`src/rtl/dot_scan_arbiter_pkg.sv`:
```
`default_nettype none
// ============================================================================
//  Module      : dot_pkg
//  Description : Shared definitions for the dot-matrix frame buffer / scan
//                block: matrix geometry, arbiter state encoding and the
//                row index to active-low one-hot row-select mapping.
//  Revision    : 1.0  initial release
// ============================================================================
package dot_pkg;

    localparam int DOT_ROWS = 8;
    localparam int DOT_COLS = 16;
    localparam int ROW_W    = 3;

    typedef enum logic [1:0] {
        IDLE  = 2'd0,
        GNT_A = 2'd1,
        GNT_B = 2'd2
    } arb_state_e;

    // Row 0 is wired to the top pin (bit 7), row 7 to bit 0; pins are active low.
    function automatic logic [DOT_ROWS-1:0] row_sel(input logic [ROW_W-1:0] idx);
        return ~(8'h80 >> idx);
    endfunction

endpackage
`default_nettype wire

```
`src/rtl/dot_scan_arbiter_rr_arb.sv`:
```
`default_nettype none
// ============================================================================
//  Module      : dot_rr_arb
//  Description : Two-way round-robin grant FSM. A grant lasts exactly one
//                cycle and is always followed by an idle cycle, so at most
//                one write is committed every two cycles.
//  Ports       : clk, rst      - clock, synchronous active-high reset
//                req_a, req_b  - write requests
//                gnt_a, gnt_b  - one-cycle grant/commit pulses (exclusive)
//                sel           - 0: A owns the commit, 1: B owns the commit
//  Revision    : 1.0  initial release
// ============================================================================
module dot_rr_arb
    import dot_pkg::*;
(
    input  logic clk,
    input  logic rst,
    input  logic req_a,
    input  logic req_b,
    output logic gnt_a,
    output logic gnt_b,
    output logic sel
);

    localparam logic [1:0] c_ST_IDLE  = IDLE;
    localparam logic [1:0] c_ST_GNT_A = GNT_A;
    localparam logic [1:0] c_ST_GNT_B = GNT_B;

    logic [1:0] r_state;
    logic [1:0] w_state_nxt;
    logic       r_prio_b;   // set when B was not granted last, so B wins a tie

    always_comb begin
        w_state_nxt = c_ST_IDLE;
        if (r_state == c_ST_IDLE) begin
            if (req_a && req_b) begin
                w_state_nxt = r_prio_b ? c_ST_GNT_B : c_ST_GNT_A;
            end else if (req_a) begin
                w_state_nxt = c_ST_GNT_A;
            end else if (req_b) begin
                w_state_nxt = c_ST_GNT_B;
            end
        end
    end

    always_ff @(posedge clk) begin
        if (rst) begin
            r_state  <= c_ST_IDLE;
            r_prio_b <= 1'b0;
        end else begin
            r_state <= w_state_nxt;
            if (r_state == c_ST_GNT_A) begin
                r_prio_b <= 1'b1;
            end else if (r_state == c_ST_GNT_B) begin
                r_prio_b <= 1'b0;
            end
        end
    end

    assign gnt_a = (r_state == c_ST_GNT_A);
    assign gnt_b = (r_state == c_ST_GNT_B);
    assign sel   = gnt_b;

endmodule
`default_nettype wire

```
`src/rtl/dot_scan_arbiter.sv`:
```
`default_nettype none
// ============================================================================
//  Module      : dot_scan_arbiter
//  Description : Owns the 8x16 LED frame buffer. Two row writers (A: button
//                shift engine, B: pattern loader) share the buffer through a
//                round-robin arbiter; a row-scan sequencer drives the matrix
//                pins one row per SCAN_DIV clocks.
//  Parameters  : SCAN_DIV  - clocks per displayed row (4 .. 2^20)
//                BLANK_CYC - blanking clocks at each row start (< SCAN_DIV)
//  Macro       : DOT_BLANK_EN - when defined, pins are blanked for BLANK_CYC
//                clocks after every row load; otherwise BLANK_CYC is unused.
//  Ports       : clk, rst             - clock, synchronous active-high reset
//                req_x/row_x/data_x   - requester x write request/row/data
//                gnt_x                - one-cycle commit pulse to requester x
//                dot_row              - active-low one-hot row select
//                dot_col              - active-high column drive
//                frame_start          - pulse coincident with the row-0 load
//  Revision    : 1.0  initial release
// ============================================================================
module dot_scan_arbiter
    import dot_pkg::*;
#(
    parameter int SCAN_DIV  = 5000,
    parameter int BLANK_CYC = 2
) (
    input  logic                clk,
    input  logic                rst,
    input  logic                req_a,
    input  logic [ROW_W-1:0]    row_a,
    input  logic [DOT_COLS-1:0] data_a,
    output logic                gnt_a,
    input  logic                req_b,
    input  logic [ROW_W-1:0]    row_b,
    input  logic [DOT_COLS-1:0] data_b,
    output logic                gnt_b,
    output logic [DOT_ROWS-1:0] dot_row,
    output logic [DOT_COLS-1:0] dot_col,
    output logic                frame_start
);

    localparam int                 c_CNT_W   = $clog2(SCAN_DIV);
    localparam logic [c_CNT_W-1:0] c_CNT_MAX = c_CNT_W'(SCAN_DIV - 1);

    if (SCAN_DIV < 4 || SCAN_DIV > (1 << 20) || BLANK_CYC < 0 || BLANK_CYC >= SCAN_DIV) begin : g_cfg_check
        $error("dot_scan_arbiter: illegal SCAN_DIV/BLANK_CYC combination");
    end

    logic [DOT_COLS-1:0] r_buf [DOT_ROWS];
    logic [c_CNT_W-1:0]  r_cnt;
    logic [ROW_W-1:0]    r_row_idx;
    logic [DOT_ROWS-1:0] r_dot_row;
    logic [DOT_COLS-1:0] r_dot_col;
    logic                r_frame_start;

    logic                w_sel;
    logic                w_wr;
    logic [ROW_W-1:0]    w_wr_row;
    logic [DOT_COLS-1:0] w_wr_data;
    logic                w_wrap;
    logic [ROW_W-1:0]    w_row_nxt;

    dot_rr_arb u_arb (
        .clk   (clk),
        .rst   (rst),
        .req_a (req_a),
        .req_b (req_b),
        .gnt_a (gnt_a),
        .gnt_b (gnt_b),
        .sel   (w_sel)
    );

    // The grant cycle is the commit cycle: the owner's row/data are still held.
    assign w_wr      = gnt_a | gnt_b;
    assign w_wr_row  = w_sel ? row_b  : row_a;
    assign w_wr_data = w_sel ? data_b : data_a;

    assign w_wrap    = (r_cnt == c_CNT_MAX);
    assign w_row_nxt = r_row_idx + 3'd1;   // 7 rolls over to 0

    always_ff @(posedge clk) begin
        if (rst) begin
            for (int i = 0; i < DOT_ROWS; i++) begin
                r_buf[i] <= '0;
            end
            r_cnt         <= '0;
            r_row_idx     <= 3'd7;
            r_dot_row     <= '1;
            r_dot_col     <= '0;
            r_frame_start <= 1'b0;
        end else begin
            if (w_wr) begin
                r_buf[w_wr_row] <= w_wr_data;
            end

            r_frame_start <= 1'b0;
            if (w_wrap) begin
                r_cnt     <= '0;
                r_row_idx <= w_row_nxt;
                r_dot_row <= row_sel(w_row_nxt);
                // A commit landing on the row being loaded is forwarded so the
                // new data is not held back a whole frame.
                r_dot_col <= (w_wr && (w_wr_row == w_row_nxt)) ? w_wr_data
                                                               : r_buf[w_row_nxt];
                r_frame_start <= (w_row_nxt == 3'd0);
            end else begin
                r_cnt <= r_cnt + 1'b1;
            end
        end
    end

`ifdef DOT_BLANK_EN
    localparam logic [c_CNT_W-1:0] c_BLANK = c_CNT_W'(BLANK_CYC);

    // r_cnt restarts at 0 on every row load, so its low values mark the
    // start of the row period.
    logic w_blank;
    assign w_blank = (r_cnt < c_BLANK);
    assign dot_row = w_blank ? '1 : r_dot_row;
    assign dot_col = w_blank ? '0 : r_dot_col;
`else
    assign dot_row = r_dot_row;
    assign dot_col = r_dot_col;
`endif

    assign frame_start = r_frame_start;

endmodule
`default_nettype wire

```
`config.mk`:
```
export PLATFORM = ihp-sg13g2
export DESIGN_NAME = dot_scan_arbiter
export DESIGN_NICKNAME = d
export VERILOG_FILES = /design/src/rtl/dot_scan_arbiter_pkg.sv /design/src/rtl/dot_scan_arbiter_rr_arb.sv /design/src/rtl/dot_scan_arbiter.sv
export SDC_FILE = /design/constraint.sdc
export NUM_CORES = 1
export LEC_CHECK = 0
export BUFFER_PORTS_ARGS = -buffer_cell sg13g2_buf_4
export CAP_MARGIN = 10
export CORE_MARGIN = 20
export CORE_UTILIZATION = 40
export DETAILED_ROUTE_END_ITERATION = 8
export PLACE_DENSITY = 0.56
export SLEW_MARGIN = 20
export SYNTH_ARGS = -nofsm -noshare
export SYNTH_HDL_FRONTEND = slang
export SYNTH_SLANG_ARGS = --single-unit
```
`constraint.sdc`:
```
create_clock -name clk -period 2.7 [get_ports clk]
set_input_delay 0.27 -clock clk [delete_from_list [all_inputs] [get_ports clk]]
set_output_delay 0.27 -clock clk [all_outputs]
set_load 0.05 [all_outputs]
```
### Word level (Yosys, flattened, before mapping)

Memories as Yosys holds them, arrays and structs flattened. A register that Yosys moved wholly into a read port is not among the register bits.
Index checks and enable logic that the tools add are counted.

| cells by class | value |
|---|---|
| add/subtract/negate cells | 2 |
| equality and inequality tests | 3 |
| shift-type cells | 1 |
| mux-type cells | 16 |
| bitwise operators | 4 |
| reduce and logical (&&, ||, !) cells | 8 |

Operator list:

| kind | number |
|---|---|
| $mux 16 | 2 |
| $reduce_or 16->1 | 1 |
| $add 13x1->13 const B | 1 |
| $eq 13x13->1 const B | 1 |
| $mux 1 | 8 |
| $mux 2 | 4 |
| $not 8->8 | 1 |
| $shr 8x3->8 const A | 1 |
| $mux 3 | 2 |
| $reduce_or 2->1 | 3 |
| $add 3x1->3 const B | 1 |
| $logic_not 3->1 | 1 |
| $eq 2x1->1 const B | 1 |
| $eq 2x2->1 const B | 1 |
| $logic_not 2->1 | 1 |
| $not 1->1 | 2 |
| $reduce_bool 2->1 | 1 |
| $logic_and 1x1->1 | 1 |
| $or 1x1->1 | 1 |

| storage, ports and cells | value |
|---|---|
| register bits | 28 |
| RAM bits | 128 |
| output and inout port bits | 27 |
| memories | 1 |

Memories:

| memory | words | bits a word | rd ports | clocked after memory_dff | wr ports | line | RTL |
|---|---|---|---|---|---|---|---|
| r_buf | 8 | 16 | 1 | 1 | 8 | dot_scan_arbiter.sv:48 | `logic [DOT_COLS-1:0] r_buf [DOT_ROWS];` |

### Logic depth before layout (Yosys ltp)

| logic depth | value |
|---|---|
| depth after elaboration | 7 |
| depth in mapped cells | 10 |
| gate-level depth less buffers | 7 |

### Hierarchy

From an unflattened synthesis, not the netlist that was laid out.

| second synthesis, totals | value |
|---|---|
| cells, all modules | 778 |
| area, all modules | 15260.9 um^2 |

By module, submodules not included:

| module | times used | cells an instance | area an instance (um^2) |
|---|---|---|---|
| dot_scan_arbiter | 1 | 763 | 14994.2 |
| dot_rr_arb | 1 | 15 | 266.7 |

### Worst setup path after synthesis

No wires, ideal clock.

| path | value |
|---|---|
| kind | reg2reg |
| start point | reg, netlist name u_arb.r_state[0] |
| end point | reg r_dot_col[0] (netlist: dot_col[0]), read port of r_buf |
| setup time | 0.118 ns |
| arrival | 1.260 ns |
| slack | 1.321 ns |
| stages on the path, launching flop included | 9 |
| clock period less this slack | 1.379 ns |
| cell sequence | dfrbpq_1 > nor2b_2 > a22oi_1 > a21oi_1 > nand4_1 > buf_4 > buf_4 > a221oi_1 > a21o_1 |

RTL lines:

| item | line | RTL |
|---|---|---|
| to (decl) | dot_scan_arbiter.sv:52 | `logic [DOT_COLS-1:0] r_dot_col;` |

### Worst setup path after layout

| path | value |
|---|---|
| start point | reg r_row_idx[0] |
| end point | reg r_dot_col[1] (netlist: dot_col[1]), read port of r_buf |

| between the ends | value |
|---|---|
| cells in the longest elaborated chain, start to end | 1 |

RTL lines:

| item | line | RTL |
|---|---|---|
| from (decl) | dot_scan_arbiter.sv:50 | `logic [ROW_W-1:0] r_row_idx;` |
| from (signal assigned) | dot_scan_arbiter.sv:98 | `r_row_idx <= w_row_nxt;` |
| $add 3x1->3 | dot_scan_arbiter.sv:78 | `assign w_row_nxt = r_row_idx + 3'd1;` |

Every way passes these cells.
A chain may end at the register's enable or synchronous reset.

==> impl_metrics.env <==
export IMPL_status="complete, but fails checks"
export IMPL_violations="fanout limit"
export IMPL_clock_latency_ps=370
export IMPL_tns_ps=0
export IMPL_fmax_ghz=0.523
export IMPL_die_y_um=239
export IMPL_wl_metal3_mm=15.6
export IMPL_yosys_top_cells_count="173 x nand2_1, 172 x dfrbpq_1, 147 x o21ai_1, 53 x buf_1, 53 x nand3_1"
export IMPL_synth_cell_types=35
export IMPL_yosys_area_top_type_share_pct=53.0
export IMPL_cp_arrival_ps=2160
export IMPL_cts_repair_resized=0
export IMPL_synth_cells=891
export IMPL_netlist_area_um2=15900
export IMPL_worstMarginPinSlew_ps=490
export IMPL_ios=69
export IMPL_setup_violations=0
export IMPL_vias_per_cell=5.73
export IMPL_die_area_um2=57300
export IMPL_n_antenna_cell=0
export IMPL_h_tree_depth=5
export IMPL_drc=0
export IMPL_numCtsBuffers=49
export IMPL_rsz0062_at_grt="false"
export IMPL_grt_max_degree=17
export IMPL_synth_warnings=1
export IMPL_cts_setup_buffers=0
export IMPL_rows=52
export IMPL_p_per_area_nw_per_um2=324
export IMPL_drv_fanout=1
export IMPL_postRouteWirelength_mm=32.5
export IMPL_seq_area_frac_synth_pct=53.0
export IMPL_grt_pass1_vias=7257
export IMPL_ant_nets=0
export IMPL_period_share_pct=70.8
export IMPL_hpwlAfterDp_mm=25.7
export IMPL_nFillCells=2265
export IMPL_first_pass_iters=4
export IMPL_port_buffers=68
export IMPL_p_leak_nw=1330
export IMPL_finalWeightedCongestion=0.483
export IMPL_synth_flop_cell="dfrbpq_1"
export IMPL_critical_path_class="reg2reg"
export IMPL_synthMostInstantiatedCell="nand2_1"
export IMPL_place_worst_setup_slack_ps=845
export IMPL_reg2reg_slack_ps=790
export IMPL_antenna_found_initial=0
export IMPL_path_clk_slew_ps=30
export IMPL_die_x_um=239
export IMPL_cts_hold_fix_buffers=0
export IMPL_grt_use_total_pct=7.62
export IMPL_initial_core_util_pct=40.6
export IMPL_vdd_ir_drop_max_mv=8.96
export IMPL_total_power_w=0.00635
export IMPL_finalHoldViolations=0
export IMPL_worstSetupEndpointType="flip-flop"
export IMPL_post_route_min_period_ps=1910
export IMPL_num_nets_final=1229
export IMPL_grt_pass1_wl_mm=50.3
export IMPL_cts_path_max_buffers=3
export IMPL_maxSlewHeadroom_pct=80.5
export IMPL_maxCapViolCount=0
export IMPL_setup_worst_path_start_class="flip-flop"
export IMPL_synth_seq_cells=172
export IMPL_setup_slack_ps=789
export IMPL_yosysTopAreaCell="dfrbpq_1"
export IMPL_coreArea_um2=39200
export IMPL_taps=0
export IMPL_layout_drive_gt1_share_pct=11.1
export IMPL_drt_iter0_markers=271
export IMPL_syn_avg_cell_area_um2=17.9
export IMPL_cts_tree="done"
export IMPL_clkSinkCount=172
export IMPL_fin_skew_ps=5.99
export IMPL_yosys_top_cells_area="dfrbpq_1 53%, o21ai_1 8.4%, nand2_1 7.9%"
export IMPL_syn2layout_area_growth_pct=23.2
export IMPL_drv_slew=0
export IMPL_root_buffer="buf_8"
export IMPL_fin_util_pct=50.1
export IMPL_wl_per_cell_um=27.2
export IMPL_vias=6857
export IMPL_grt_ovfl_total=0
export IMPL_metal2_length_mm=16.6
export IMPL_dr_wl_metal4_um=354
export IMPL_path_max_fanout=8
export IMPL_cp_required_ps=2950
export IMPL_min_path_type="in2reg"
critical path: stages, from the launching register on:
cell and delay [ps]:
dfrbpq_1 200, buf_1 230, nor2b_1 210, nor2_1 80
xor2_1 110, nand4_1 440, buf_1 230, a221oi_1 190
a21o_1 110
state kept, by name (all words and copies together), names as in the netlist:
register,count
u_arb.r_state,2
r_cnt,13
frame_start,1
r_row_idx,3
dot_row,8
u_arb.r_prio_b,1
dot_col,16
r_buf,128
per-layer routing:
layer / GRT usage (%) / part of all wire, %
Metal5: 0 / 0
Metal4: 0 / 1.1
Metal3: 13.1 / 48
Metal2: 17.9 / 51
final cells by class:
| cell class | count | area (um2) | area share [%] |
|---|---|---|---|
| flip-flops and latches | 172 | 8430 | 43.0 |
| multi-input cells | 608 | 6560 | 33.4 |
| repair buffers | 167 | 1710 | 8.71 |
| clock buffers | 49 | 1500 | 7.67 |
| tie cells | 172 | 1250 | 6.37 |
| inverters | 17 | 94.3 | 0.481 |
| clock inverters | 12 | 65.3 | 0.333 |
stage by stage:
| stage | cell area [um2] | hold WS, ps | instances |
|---|---|---|---|
| floorplan | 17100 | 260 | 1062 |
| global placement | 18000 | 270 | 1136 |
| detailed placement | 18000 | 277 | 1136 |
| CTS | 19600 | 26.6 | 1197 |
| global route | 19600 | 29.0 | 1197 |
| finish | 19600 | 57.6 | 1197 |
cell usage in the layout (no fill, tap or decap), types with 24 or more instances in the layout:
cell	n
inv_1	28
buf_4	68
buf_1	98
nand3_1	53
nand2_1	173
dfrbpq_1	172
mux4_1	32
o21ai_1	147
buf_8	33
and2_1	24
a21o_1	33
tiehi	172
kinds of logic (layout without fill, tap and decap cells):
family                 Yosys count  in the layout  share of synthesized area, %
AND/OR/NAND/NOR                330            330                          17.3
AO/OA/AOI/OAI                  225            225                          14.3
flip-flops                     172            172                          53.0
buffers and inverters          110            245                          5.76
multiplexers                    34             34                          7.91
XOR/XNOR                        19             19                          1.73
other                            1            172                        0.0456
worst paths after layout:
kind	startpoint	to	cells after the start
max reg2reg	r_row_idx[0]	dot_col[1]	8
min	req_b	u_arb.r_state[1]	3
min reg2reg	u_arb.r_state[0]	u_arb.r_state[1]	1
max	r_row_idx[0]	dot_col[1]	8
where the power goes:
part / internal (W) / switching (W)
clock: 0.00177 / 0.000841
sequential: 0.00348 / 0.0000160
combinational: 0.0000846 / 0.000165
total: 0.00533 / 0.00102
Note: power is estimated with default switching activity, not from simulation.
